## src/rtl/alu_pkg.sv

```systemverilog
// Shared definitions for the ALU arbiter: operation codes, FSM states,
// flag bit positions and the codop-dependent flag masking rules.
package alu_pkg;

  localparam int ALU_WIDTH   = 16;
  localparam int ALU_CODOP_W = 4;

  typedef logic [ALU_CODOP_W-1:0] codop_t;

  localparam codop_t OP_ADD   = 4'd0;
  localparam codop_t OP_SUB   = 4'd1;
  localparam codop_t OP_GT    = 4'd2;
  localparam codop_t OP_AND   = 4'd3;
  localparam codop_t OP_OR    = 4'd4;
  localparam codop_t OP_XOR   = 4'd5;
  localparam codop_t OP_NOT   = 4'd6;
  localparam codop_t OP_SLL   = 4'd7;
  localparam codop_t OP_SRL   = 4'd8;
  localparam codop_t OP_INC   = 4'd9;
  localparam codop_t OP_DEC   = 4'd10;
  localparam codop_t OP_LT    = 4'd11;
  localparam codop_t OP_MOVZ  = 4'd12;
  localparam codop_t OP_MFH   = 4'd13;
  localparam codop_t OP_MFL   = 4'd14;
  localparam codop_t OP_UNDEF = 4'd15;

  // Response flag vector is {neg, zero, overflow}
  localparam int FLAG_OVF  = 0;
  localparam int FLAG_ZERO = 1;
  localparam int FLAG_NEG  = 2;
  localparam int FLAG_W    = 3;

  typedef enum logic [1:0] {
    ST_IDLE  = 2'd0,
    ST_ISSUE = 2'd1,
    ST_RESP  = 2'd2
  } state_e;

  // Sign and overflow are only meaningful for the arithmetic operations
  function automatic logic has_arith_flags(input codop_t op);
    return (op == OP_ADD) || (op == OP_SUB) || (op == OP_INC) || (op == OP_DEC);
  endfunction

  function automatic logic has_zero_flag(input codop_t op);
    return (op == OP_MOVZ);
  endfunction

endpackage

```

## src/rtl/rr_arbiter2.sv

```systemverilog
// Two-way round-robin arbiter; on a tie the requester that did not win
// last time is granted. last_grant resets to B so that A wins the first tie.
module rr_arbiter2 (
  input  logic       clk,
  input  logic       rst,
  input  logic [1:0] req_i,
  input  logic       advance_i,
  output logic [1:0] grant_o
);

  logic last_grant_q;
  logic last_grant_d;

  always_comb begin
    grant_o      = 2'b00;
    last_grant_d = last_grant_q;
    case (req_i)
      2'b01:   grant_o = 2'b01;
      2'b10:   grant_o = 2'b10;
      2'b11:   grant_o = last_grant_q ? 2'b01 : 2'b10;
      default: grant_o = 2'b00;
    endcase
    if (advance_i && (grant_o != 2'b00)) begin
      last_grant_d = grant_o[1];
    end
  end

  always_ff @(posedge clk or posedge rst) begin
    if (rst) begin
      last_grant_q <= 1'b1;
    end else begin
      last_grant_q <= last_grant_d;
    end
  end

endmodule

```

## src/rtl/alu_arbiter.sv

```systemverilog
// Shares one combinational ALU between requesters A and B: one operation in
// flight, round-robin grant, registered ALU drive and per-requester responses.
module alu_arbiter
  import alu_pkg::*;
#(
  parameter int WIDTH   = ALU_WIDTH,
  parameter int CODOP_W = ALU_CODOP_W
) (
  input  logic               clk,
  input  logic               rst,

  input  logic               a_req_valid,
  output logic               a_req_ready,
  input  logic [CODOP_W-1:0] a_req_codop,
  input  logic [WIDTH-1:0]   a_req_op1,
  input  logic [WIDTH-1:0]   a_req_op2,
  output logic               a_rsp_valid,
  input  logic               a_rsp_ready,
  output logic [WIDTH-1:0]   a_rsp_result,
  output logic [2:0]         a_rsp_flags,

  input  logic               b_req_valid,
  output logic               b_req_ready,
  input  logic [CODOP_W-1:0] b_req_codop,
  input  logic [WIDTH-1:0]   b_req_op1,
  input  logic [WIDTH-1:0]   b_req_op2,
  output logic               b_rsp_valid,
  input  logic               b_rsp_ready,
  output logic [WIDTH-1:0]   b_rsp_result,
  output logic [2:0]         b_rsp_flags,

  output logic [CODOP_W-1:0] alu_codop,
  output logic [WIDTH-1:0]   alu_op1,
  output logic [WIDTH-1:0]   alu_op2,
  input  logic [WIDTH-1:0]   alu_result,
  input  logic               alu_neg,
  input  logic               alu_zero,
  input  logic               alu_ovf
);

  state_e state_q, state_d;

  logic [CODOP_W-1:0] codop_q, codop_d;
  logic [WIDTH-1:0]   op1_q, op1_d;
  logic [WIDTH-1:0]   op2_q, op2_d;
  logic               owner_q, owner_d;

  // Index 0 belongs to requester A, index 1 to requester B
  logic [1:0]                   rsp_valid_q, rsp_valid_d;
  logic [1:0][WIDTH-1:0]        rsp_result_q, rsp_result_d;
  logic [1:0][FLAG_W-1:0]       rsp_flags_q, rsp_flags_d;

  logic [1:0]        arb_req;
  logic [1:0]        grant;
  logic              in_idle;
  logic [1:0]        rsp_ready;
  logic [WIDTH-1:0]  fixed_result;
  logic [FLAG_W-1:0] masked_flags;

  assign in_idle   = (state_q == ST_IDLE);
  assign arb_req   = in_idle ? {b_req_valid, a_req_valid} : 2'b00;
  assign rsp_ready = {b_rsp_ready, a_rsp_ready};

  rr_arbiter2 u_arb (
    .clk       (clk),
    .rst       (rst),
    .req_i     (arb_req),
    .advance_i (in_idle),
    .grant_o   (grant)
  );

  assign a_req_ready = grant[0];
  assign b_req_ready = grant[1];

  // Clean up ALU outputs whose value is undefined for the current operation
  always_comb begin
    fixed_result = alu_result;
    masked_flags = '0;
    if (has_arith_flags(codop_q)) begin
      masked_flags[FLAG_NEG] = alu_neg;
      masked_flags[FLAG_OVF] = alu_ovf;
    end
    if (has_zero_flag(codop_q)) begin
      masked_flags[FLAG_ZERO] = alu_zero;
    end
    if ((codop_q == OP_MOVZ) && (op1_q != '0)) begin
      fixed_result = '0;
    end
    if (codop_q == OP_UNDEF) begin
      fixed_result = '0;
      masked_flags = '0;
    end
  end

  always_comb begin
    state_d      = state_q;
    codop_d      = codop_q;
    op1_d        = op1_q;
    op2_d        = op2_q;
    owner_d      = owner_q;
    rsp_valid_d  = rsp_valid_q;
    rsp_result_d = rsp_result_q;
    rsp_flags_d  = rsp_flags_q;

    case (state_q)
      ST_IDLE: begin
        if (grant[1]) begin
          codop_d = b_req_codop;
          op1_d   = b_req_op1;
          op2_d   = b_req_op2;
          owner_d = 1'b1;
          state_d = ST_ISSUE;
        end else if (grant[0]) begin
          codop_d = a_req_codop;
          op1_d   = a_req_op1;
          op2_d   = a_req_op2;
          owner_d = 1'b0;
          state_d = ST_ISSUE;
        end
      end
      ST_ISSUE: begin
        rsp_result_d[owner_q] = fixed_result;
        rsp_flags_d[owner_q]  = masked_flags;
        rsp_valid_d[owner_q]  = 1'b1;
        state_d               = ST_RESP;
      end
      ST_RESP: begin
        if (rsp_ready[owner_q]) begin
          rsp_valid_d[owner_q] = 1'b0;
          state_d              = ST_IDLE;
        end
      end
      default: state_d = ST_IDLE;
    endcase
  end

  always_ff @(posedge clk or posedge rst) begin
    if (rst) begin
      state_q      <= ST_IDLE;
      codop_q      <= '0;
      op1_q        <= '0;
      op2_q        <= '0;
      owner_q      <= 1'b0;
      rsp_valid_q  <= '0;
      rsp_result_q <= '0;
      rsp_flags_q  <= '0;
    end else begin
      state_q      <= state_d;
      codop_q      <= codop_d;
      op1_q        <= op1_d;
      op2_q        <= op2_d;
      owner_q      <= owner_d;
      rsp_valid_q  <= rsp_valid_d;
      rsp_result_q <= rsp_result_d;
      rsp_flags_q  <= rsp_flags_d;
    end
  end

  assign alu_codop    = codop_q;
  assign alu_op1      = op1_q;
  assign alu_op2      = op2_q;

  assign a_rsp_valid  = rsp_valid_q[0];
  assign a_rsp_result = rsp_result_q[0];
  assign a_rsp_flags  = rsp_flags_q[0];
  assign b_rsp_valid  = rsp_valid_q[1];
  assign b_rsp_result = rsp_result_q[1];
  assign b_rsp_flags  = rsp_flags_q[1];

endmodule
```

## config.mk

```make
export PLATFORM = ihp-sg13g2
export DESIGN_NAME = alu_arbiter
export DESIGN_NICKNAME = d
export VERILOG_FILES = /design/src/rtl/alu_pkg.sv /design/src/rtl/rr_arbiter2.sv /design/src/rtl/alu_arbiter.sv
export SDC_FILE = /design/constraint.sdc
export NUM_CORES = 1
export LEC_CHECK = 0
export BUFFER_PORTS_ARGS = -buffer_cell sg13g2_buf_2
export CORE_UTILIZATION = 53
export CTS_CLUSTER_DIAMETER = 120
export DETAILED_ROUTE_END_ITERATION = 8
export PLACE_DENSITY_LB_ADDON = 0.1
export SYNTH_ARGS = -nofsm -noshare
export SYNTH_HDL_FRONTEND = slang
export SYNTH_HIERARCHICAL = 1
export SYNTH_SLANG_ARGS = --single-unit
```

## constraint.sdc

```tcl
create_clock -name clk -period 3.6 [get_ports clk]
set_clock_uncertainty 0.1 [all_clocks]
set_input_delay 0.72 -clock clk [delete_from_list [all_inputs] [get_ports clk]]
set_output_delay 0.72 -clock clk [all_outputs]
set_load 0.1 [all_outputs]
```

Word-level counts from Yosys, hierarchy flattened. Cells that the tools add are included.

Flip-flop bits (word level): 80. ROM bits: 0. Logic and storage cells: 75. Output and inout bits: 78. Memories: 0. Latch bits: 0. RAM bits: 0.

Equality and inequality tests: 12. Reduce and logical (&&, ||, !) cells: 14. $add $sub $neg: 0. Bitwise gates (word level): 3. Multipliers: 0. Shifts and indexed selects: 0. $lt $le $gt $ge: 2. Div/mod/pow operators: 0. Mux-type cells: 33.

Operator list (number): $mux W16 (7); $bwmux W32 (1); $demux W16 S1 (1); $eq A4 B4 Y1 const B (4); $reduce_bool A16 Y1 (1); $mux W2 (6); $pmux W2 S3 (2); $mux W1 (8); $mux W4 (2); $bwmux W6 (1); $eq A2 B2 Y1 const B (3); $mux W3 (2); $reduce_and A2 Y1 (3); $eq A2 B1 Y1 const B (2); $eq A4 B1 Y1 const B (1); $logic_not A4 Y1 (1); $pmux W2 S2 (1); $reduce_bool A2 Y1 (2); $demux W3 S1 (1); $logic_and A1 B1 Y1 (3); $logic_or A1 B1 Y1 (3); $ne A3 B3 Y1 const B (1); $and A2 B2 Y2 (1); $logic_not A2 Y1 (1); other kinds (6) (6).

Logic depth before layout (Yosys ltp). Gate-level depths: netlist (run 1).

Depth after elaboration: 8. Depth in mapped cells: 9. Mapped depth without buffers: 7.

Cells and area by module. Netlist (run 1), hierarchy kept.

By module, submodules not included: alu_arbiter (area an instance 6835.4 um^2, cells an instance 409, sequential area each 3870.1 um^2, instances 1); rr_arbiter2 (area an instance 114.3 um^2, cells an instance 9, sequential area each 49.0 um^2, instances 1).

Worst setup path after synthesis (run 1). Ideal clock, no wire load.

Kind: in2out. From: input port a_req_valid. To: output port a_req_ready. Cell stages on the path: 3. Setup slack: 1283 ps. Data required time: 2780 ps. Arrival: 1497 ps. Cells stage by stage: and2_1 inv_1 a21oi_1.

Word-level cells in the longest chain between the ends: 3. Elaborated cells between the ends (all ways): 5.

Ends and longest elaborated chain: start: declaration (RTL line alu_arbiter.sv:12) `input logic a_req_valid,`; $mux W2 * (RTL line alu_arbiter.sv:61) `assign arb_req = in_idle ? {b_req_valid, a_req_valid} : 2'b00;`; $eq A2 B2 Y1 / $eq A2 B1 Y1 (equally long branches) (RTL line rr_arbiter2.sv:17) `case (req_i)`; $pmux W2 S3 * (RTL line rr_arbiter2.sv:17); end: declaration (RTL line alu_arbiter.sv:13) `output logic a_req_ready,`.

Mark *: on every way between the ends. The rest lies on a longest branch, timed or not.

Worst setup path in the final report (run 1).
From: input port a_req_valid. To: output port b_req_ready.

Word-level cells in the longest chain between the ends: 3. Elaborated cells between the ends (all ways): 5.

Ends and longest elaborated chain: $mux W2 * (RTL line alu_arbiter.sv:61); via arb_req[0] (RTL line alu_arbiter.sv:53) `logic [1:0] arb_req;`; $eq A2 B2 Y1 / $eq A2 B1 Y1 (equally long branches) (RTL line rr_arbiter2.sv:17); $pmux W2 S3 * (RTL line rr_arbiter2.sv:17); end: declaration (RTL line alu_arbiter.sv:23) `output logic b_req_ready,`.

The timed path passes the listed nets; every way through them passes the cells marked *.

==> results of run 1 <==
==> kinds of logic after synthesis <==
| kind of cell | Yosys count | share of synthesized area (%) |
|---|---|---|
| simple gates | 131 | 16.7 |
| compound gates | 153 | 20.9 |
| buf+inv | 52 | 5.59 |
| xor+xnor | 2 | 0.418 |
| flops | 80 | 56.4 |
==> synth_stat cells, drive strengths merged <==
cell,count
nand2b,4
and2,4
nand3b,1
nor2,5
a22oi,33
nand3,2
inv,23
a21oi,43
xnor2,2
nand2,53
buf,29
o21ai,77
nor3,17
nor2b,38
nand4,2
or4,1
dfrbpq,80
nor4,3
and4,1
==> through the flow <==
stage / power, uW / hold slack (ns)
after global routing: 5140 / 0.199
after detailed placement: 4400 / 0.175
after global placement: 4350 / 0.173
after CTS: 4950 / 0.184
final: 4920 / 0.181
after floorplan: 3850 / 0.180
==> cells in the final DEF (no fill, tap or decap), drive strengths merged <==
master  Yosys  layout
a21oi      43      43
a22oi      33      33
and2        4       4
and4        1       1
buf        29     243
dfrbpq     80      80
inv        23      23
nand2      53      53
nand2b      4       4
nand3       2       2
nand3b      1       1
nand4       2       2
nor2        5       5
nor2b      38      38
nor3       17      17
nor4        3       3
o21ai      77      77
or4         1       1
xnor2       2       2
==> flip-flops by register name, summed over array words and instances (netlist names) <==
signal / count
b_rsp_flags: 3
owner_q: 1
u_arb/last_grant_q: 1
state_q: 2
a_rsp_flags: 3
alu_op2: 16
a_rsp_result: 16
alu_op1: 16
alu_codop: 4
b_rsp_result: 16
rsp_valid_q: 2
==> final timing paths <==
| check | start | endpoint | slack [ns] | cells past startpoint |
|---|---|---|---|---|
| worst max-delay path | a_req_valid | b_req_ready | 1.44 | 5 |
| worst min-delay path | a_rsp_flags[0] | a_rsp_flags[0] | 0.18 | 2 |
| worst max register to register | state_q[0] | alu_op2[7] | 1.69 | 9 |
| worst min register to register | a_rsp_flags[0] | a_rsp_flags[0] | 0.18 | 2 |
| max in group asynchronous | rst | alu_op2[12] | 2.08 | 5 |
| min in group asynchronous | rst | u_arb/last_grant_q | 0.49 | 2 |
==> per-layer routing <==
layer   vias to the layer above  track usage [%]  wire, um
Metal5                        -                0         0
Metal4                        0           0.0822       482
Metal3                       77             15.7      7280
Metal2                     1573             24.9      8500
Metal1                     1951                -         -
==> worst max-delay path, cell delays in order <==
cell and delay, ns:
buf_2 0.06, and2_1 0.08, nand2b_1 0.04, and2_1 0.18, buf_2 0.26
==> power by group through the flow <==
| stage | clock network, uW | registers (uW) | logic (uW) |
|---|---|---|---|
| finish | 544 | 1970 | 2410 |
| global route | 590 | 2010 | 2540 |
| CTS | 554 | 1970 | 2420 |
| detailed placement | 0 | 1980 | 2420 |
| global placement | 0 | 1970 | 2380 |
| floorplan | 0 | 3260 | 595 |
==> layout make-up <==
class	count	area, um^2	share of cell area (%)
clock buffer	17	392	4.34
inverter	23	125	1.39
multi-input combinational	286	2640	29.3
sequential	80	3920	43.4
timing repair buffer	226	1960	21.6
==> out/results.ini, run 1 <==
[drt]
vias=3601
drcViolationCount=0
drtPass1Iterations=4
antenna_left=0
wl_per_cell_um=25.7
vias_per_cell=5.70
drt_iter0_markers=260
drt_wl_total_um=16300

[power]
p_sw_uw=2300
p_int_uw=2620
power_density_nw_per_um2=545
p_clk_share_pct=11.1
p_comb_share_pct=48.9
seqPwrFrac_pct=40.0
p_leak_uw=0.277
swShare_pct=46.7
vdd_drop_max_uv=9070

[global_routing]
antenna_found_initial=0
grt_pass1_vias=3732
gr-usage-all-layers_pct=9.92
grt_overflow=0
grt_pass1_wl_um=24800
grt_max_degree=17

[yosys]
ys_seq_area_share_pct=56.4
synth_nets=515
synth_warnings=4
syn_area_um2=6950
synth_area_per_cell_um2=16.6
synth.distinct_cells=25
synth-seq-cells=80
synth_top_area_share_pct=56.4
synthTopCellsByArea=dfrbpq_1 56%, o21ai_1 10%, a21oi_1 5.5%, nand2_1 5.2%, a22oi_1 5.2%
yosysTopAreaCell=dfrbpq_1
synthCells=418

[cts]
post_cts_resize_count=0
cts_tree=built
clk_pin_slew_ns=0.03
postCtsSetupBuffers=0
worstSkewPairLatency_ns=0.33
cts_made_buffers=17
cts.sinks=80
holdBufCountCts=0
cts_buffer_depth=2
cts_root_buf=buf_4
cts_max_level=4

[timing]
fin_crit_ns=2.16
period_share_pct=60.1
fmax_mhz=462
setup-tns-final_ns=0
setup_viol=0
hold_viol_final=0
tightest_slew_ns=0.384
setup_ws_ns=1.44
fanout_violations=1
rsz0062_at_grt=false
relSlewSlack_pct=84.7
final_max_slew_viol_count=0

[setup_path]
crit_type=in2out
required_ns=2.78
end_kind=primary output
crit_path_max_fanout=8
start_kind=input port
crit_arrival_ns=1.34

[outcome]
violations=max-fanout violations
status=finished, violations left

[place]
gp_congestion=0.586
placedCellCount=615
dpl_worst_slack_ns=1.34
portBuffers=174
placed_cell_area_um2=8640
dp_hpwl_um=13600

[final_layout]
final_cells=632
syn_to_final_growth_pct=30.0
final_nets=731
fillers=613
final_cell_area_um2=9040
diodes=0
drive_above_1_share_pct=31.6
post-route-util_pct=72.2

[die]
start_util_pct=55.5
die_y_um=150
core_area_um2=12500
die_area_um2=22400
die_width_um=150
ioPinCount=175
fp-row-count=29
tap_cells=0

[worst_hold_path]
min_path_type=reg2reg

[run]
max_cap_viol_count=0

Power figures use the tool's default switching activity.
==> run 2: changes to the inputs <==
- CORE_UTILIZATION: 53 -> 49
- clock period: 3.6 -> 2.3 ns (I/O delays scaled with it)
==> out/results.ini, run 2 (synthesized netlist as in run 1, its figures left out) <==
[final_layout]
layout_common_cells=177 x buf_2, 80 x dfrbpq_1, 77 x o21ai_1, 55 x buf_1, 50 x nand2_1
diodes=0
drive_above_1_share_pct=31.9
final_common_cell=buf_2
final_nets=738
syn_to_final_growth_pct=31.0
fillers=739
final_cells=639

[run]
max_cap_viol_count=0

[timing]
rsz0062_at_grt=false
tightest_slew_ns=0.324
hold_ws_ns=0.181
period_share_pct=80.9
setup_ws_ns=0.438
fin_crit_ns=1.86
relSlewSlack_pct=87.1
setup-tns-final_ns=0
setup_viol=0
final_max_slew_viol_count=0
fanout_violations=1
fmax_mhz=537
hold_viol_final=0

[global_routing]
grt_overflow=0
gr-usage-all-layers_pct=9.43
grt_pass1_wl_um=25200
grt_pass1_vias=3802
antenna_found_initial=0
grt_max_degree=17

[place]
placedCellCount=622
dp_hpwl_um=13800
gp_congestion=0.579
dpl_worst_slack_ns=0.376
portBuffers=174

[cts]
cts.sinks=80
cts_buffer_depth=2
cts_max_level=4
holdBufCountCts=0
cts_made_buffers=17
post_cts_resize_count=0
clk_pin_slew_ns=0.03
postCtsSetupBuffers=0
cts_root_buf=buf_4
worstSkewPairLatency_ns=0.33
cts_tree=built

[setup_path]
required_ns=1.74
end_kind=primary output
crit_arrival_ns=1.30
start_kind=flop
crit_type=reg2out
crit_path_max_fanout=8

[drt]
vias=3648
drtPass1Iterations=4
drcViolationCount=0
vias_per_cell=5.71
drt_wl_total_um=16600
antenna_left=0
drt_iter0_markers=216
wl_per_cell_um=26.0

[die]
die_area_um2=23700
core_area_um2=13900
tap_cells=0
die_width_um=154
ioPinCount=175
fp-row-count=31
die_y_um=154
start_util_pct=50.0

[power]
vdd_drop_max_uv=10500
power_density_nw_per_um2=852
p_leak_uw=0.354

[outcome]
violations=max-fanout violations
status=finished, violations left

[worst_hold_path]
min_path_type=reg2reg

==> run 2: changes by cell type in the layout (fill, tap and decap cells not counted), sizes merged <==
cell,previous run,this run
buf,243,250
==> run 2: final timing paths <==
path / end / start / depth (start not counted) / slack, ns
setup reg to reg: alu_op2[0] / state_q[0] / 9 / 0.49
hold / removal: alu_op2[6] / alu_op2[6] / 2 / 0.18
max in group asynchronous: alu_op2[9] / rst / 4 / 1.18
hold reg to reg: alu_op2[6] / alu_op2[6] / 2 / 0.18
min in group asynchronous: u_arb/last_grant_q / rst / 2 / 0.23
setup / recovery: a_req_ready / state_q[0] / 5 / 0.44
==> run 2: worst max-delay path, stage by stage, from the launching register on <==
cell,delay (ns)
dfrbpq_1,0.24
nor2_2,0.16
and2_1,0.15
inv_1,0.04
a21oi_1,0.13
buf_2,0.26
==> run 2: cell type report <==
cell class | instances | area, um^2 | area share (%)
sequential | 80 | 3920 | 43.0
timing repair buffer | 233 | 2030 | 22.3
inverter | 23 | 125 | 1.37
clock buffer | 17 | 392 | 4.30
multi-input combinational | 286 | 2640 | 29.0
==> run 2: report_power, final <==
group          switching, uW  internal [uW]  total (uW)
clock network            341            523         865
registers                274           2800        3080
logic                   3010            812        3820
==> run 2: per-layer routing <==
layer | global-route usage [%] | up-vias | routed length (um)
Metal3 | 14.6 | 93 | 7290
Metal2 | 24.1 | 1598 | 8800
Metal5 | 0 | - | 0
Metal1 | - | 1957 | -
Metal4 | 0.155 | 0 | 515
==> run 2: per-stage QoR <==
step	utilization, %	power, uW	area (um^2)
global placement	62.7	6860	8720
CTS	65.6	7810	9110
global route	65.6	8110	9110
floorplan	-	6030	6950
finish	65.6	7760	9110
detailed placement	62.7	6940	8720
==> run 3: changes to the inputs <==
- ABC_AREA: default -> 1
- CORE_UTILIZATION: 49 -> 45
- clock period: 2.3 -> 1.7 ns (I/O delays scaled with it)
==> out/results.ini, run 3 <==
[setup_path]
worstSetupEndpoint=b_req_ready
required_ns=1.26
crit_slowest_cell=dfrbpq_2
crit_cells=7
reg2reg_to=alu_op2[6]
path_buf_inv=4
cp_top_family=buffers and inverters
max_stage_delay_ns=0.21
crit-reg2reg-launch=state_q[1]
rrSetupSlack_ns=0.20
start_kind=flop
worstPathCellList=nor2_2 -> inv_2 -> nor2b_2 -> inv_1 -> a21oi_2 -> buf_8 -> buf_16
end_kind=primary output
critPathLaunch=state_q[1]
crit_path_max_fanout=8
crit_type=reg2out
rr_worst_depth=12
crit_arrival_ns=1.13

[die]
die_y_um=160
die_area_um2=25500
fp-row-count=32
core_area_um2=15000
start_util_pct=46.5
ioPinCount=175
die_width_um=160
tap_cells=0

[final_layout]
drive_above_1_share_pct=33.0
final_nets=759
diodes=0
final_common_cell=buf_2
syn_to_final_growth_pct=31.9
final_cell_area_um2=9230
final_cells=660
layout_common_cells=178 x buf_2, 79 x dfrbpq_1, 72 x nand2_1, 53 x nor2_1, 51 x buf_1
fillers=824

[global_routing]
grt_overflow=0
grt_pass1_vias=3862
grt_pass1_wl_um=25400
gr-usage-all-layers_pct=8.82
antenna_found_initial=0
grt_max_degree=17

[cts]
cts.sinks=80
worstSkewPairLatency_ns=0.33
cts_root_buf=buf_4
cts_max_level=4
cts_made_buffers=17
clk_pin_slew_ns=0.03
cts_tree=built
cts_buffer_depth=2
holdBufCountCts=0

[yosys]
synthTopCellsByArea=dfrbpq_1 56%, nand2_1 7.6%, a21oi_1 5.7%, nor2_1 5.5%, o21ai_1 5.2%
synth.distinct_cells=21
synth-seq-cells=80
ys.flop_type=dfrbpq_1
synth_area_per_cell_um2=16.1
synthCells=434
yosysTopAreaCell=dfrbpq_1
synth_nets=531
syn_area_um2=7000
ys_seq_area_share_pct=56.0
synth_top_area_share_pct=56.0
synth_warnings=4
synth_most_common_cell=dfrbpq_1
synth_common_cells=80 x dfrbpq_1, 73 x nand2_1, 53 x nor2_1

[drt]
drcViolationCount=0
drt_wl_total_um=16500
dr_wl_metal4_um=233
drtPass1Iterations=4
wl_metal2_um=8960
antenna_left=0
wl_per_cell_um=25.0
drt_iter0_markers=215
vias_per_cell=5.47
vias=3607
metal3WireLength_um=7330

[timing]
hold_viol_final=0
fin_crit_ns=1.57
setup-tns-final_ns=0
tightest_slew_ns=0.279
period_share_pct=92.6
rsz0062_at_grt=false
hold_ws_ns=0.104
final_max_slew_viol_count=0
relSlewSlack_pct=88.9
setup_viol=0
fanout_violations=1
fmax_mhz=635

[place]
dp_hpwl_um=13600
gp_congestion=0.585
placedCellCount=642
portBuffers=174
placed_cell_area_um2=8810

[power]
power_density_nw_per_um2=1150
p_leak_uw=0.419
vdd_drop_max_uv=17300

[outcome]
violations=max-fanout violations
status=finished, violations left

[worst_hold_path]
min_path_type=in2reg

[run]
max_cap_viol_count=0

==> run 3: power breakdown <==
group          switching, uW  internal, uW  total, uW
combinational           4130          1210       5340
sequential               347          3770       4120
clock                    471           708       1180
==> run 3: metal layers <==
| layer | vias to the layer above | GRT usage [%] | share of wire, % |
|---|---|---|---|
| Metal1 | 1946 | - | - |
| Metal2 | 1613 | 22.4 | 54 |
| Metal3 | 48 | 13.9 | 44 |
| Metal4 | 0 | 0 | 1.4 |
| Metal5 | - | 0 | 0 |
==> run 3: area by class of cell <==
type / count / area [um^2] / area share [%]
clock buffers: 17 / 392 / 4.25
inverters: 15 / 94.3 / 1.02
multi-input cells: 313 / 2690 / 29.1
flip-flops and latches: 80 / 3920 / 42.5
repair buffers: 235 / 2140 / 23.2
==> run 3: per-stage QoR <==
| stage | setup slack, ns | util [%] | power, uW |
|---|---|---|---|
| after floorplan | -0.0231 | - | 8330 |
| after global placement | 0.131 | 58.5 | 9390 |
| after detailed placement | -0.0750 | 58.6 | 9490 |
| after CTS | 0.00722 | 61.2 | 10700 |
| after global routing | 0.0284 | 61.4 | 11100 |
| final | 0.126 | 61.4 | 10600 |
==> run 3: worst min path at each step <==
| stage | startpoint | to | slack [ns] | cells past startpoint |
|---|---|---|---|---|
| CTS | alu_zero | b_rsp_flags[1] | 0.09 | 3 |
| finish | alu_zero | a_rsp_flags[1] | 0.10 | 3 |
| floorplan | u_arb/last_grant_q | u_arb/last_grant_q | 0.22 | 2 |
| global placement | b_rsp_result[7] | b_rsp_result[7] | 0.18 | 2 |
| global route | alu_zero | a_rsp_flags[1] | 0.08 | 3 |
| detailed placement | a_rsp_result[7] | a_rsp_result[7] | 0.18 | 2 |
==> run 3: cells by family (layout without fill, tap and decap cells) <==
group	count (synthesis)	in the layout	synth area share, %
multiplexers	1	1	0.259
flip-flops	80	80	56.0
AND/OR/NAND/NOR	226	226	26.5
buffers and inverters	41	267	5.96
AO/OA/AOI/OAI	86	86	11.2
==> run 3: what timing repair did <==
item / CTS / global route
resized for setup: 0 / 5
setup buffers: 1 / 0
cloned: 0 / 0
pin swaps: 1 / 0
endpoints found under the setup margin: 5 / 4
==> run 3: worst reg2reg max path, stage delays in order, from the launching register on <==
cell	delay (ns)
dfrbpq_2	0.21
nor2_2	0.08
inv_2	0.06
nor2b_2	0.09
inv_1	0.06
a21oi_2	0.10
nand2_2	0.08
o21ai_1	0.06
buf_1	0.15
buf_2	0.14
buf_1	0.13
nor2_1	0.05
a21oi_1	0.06
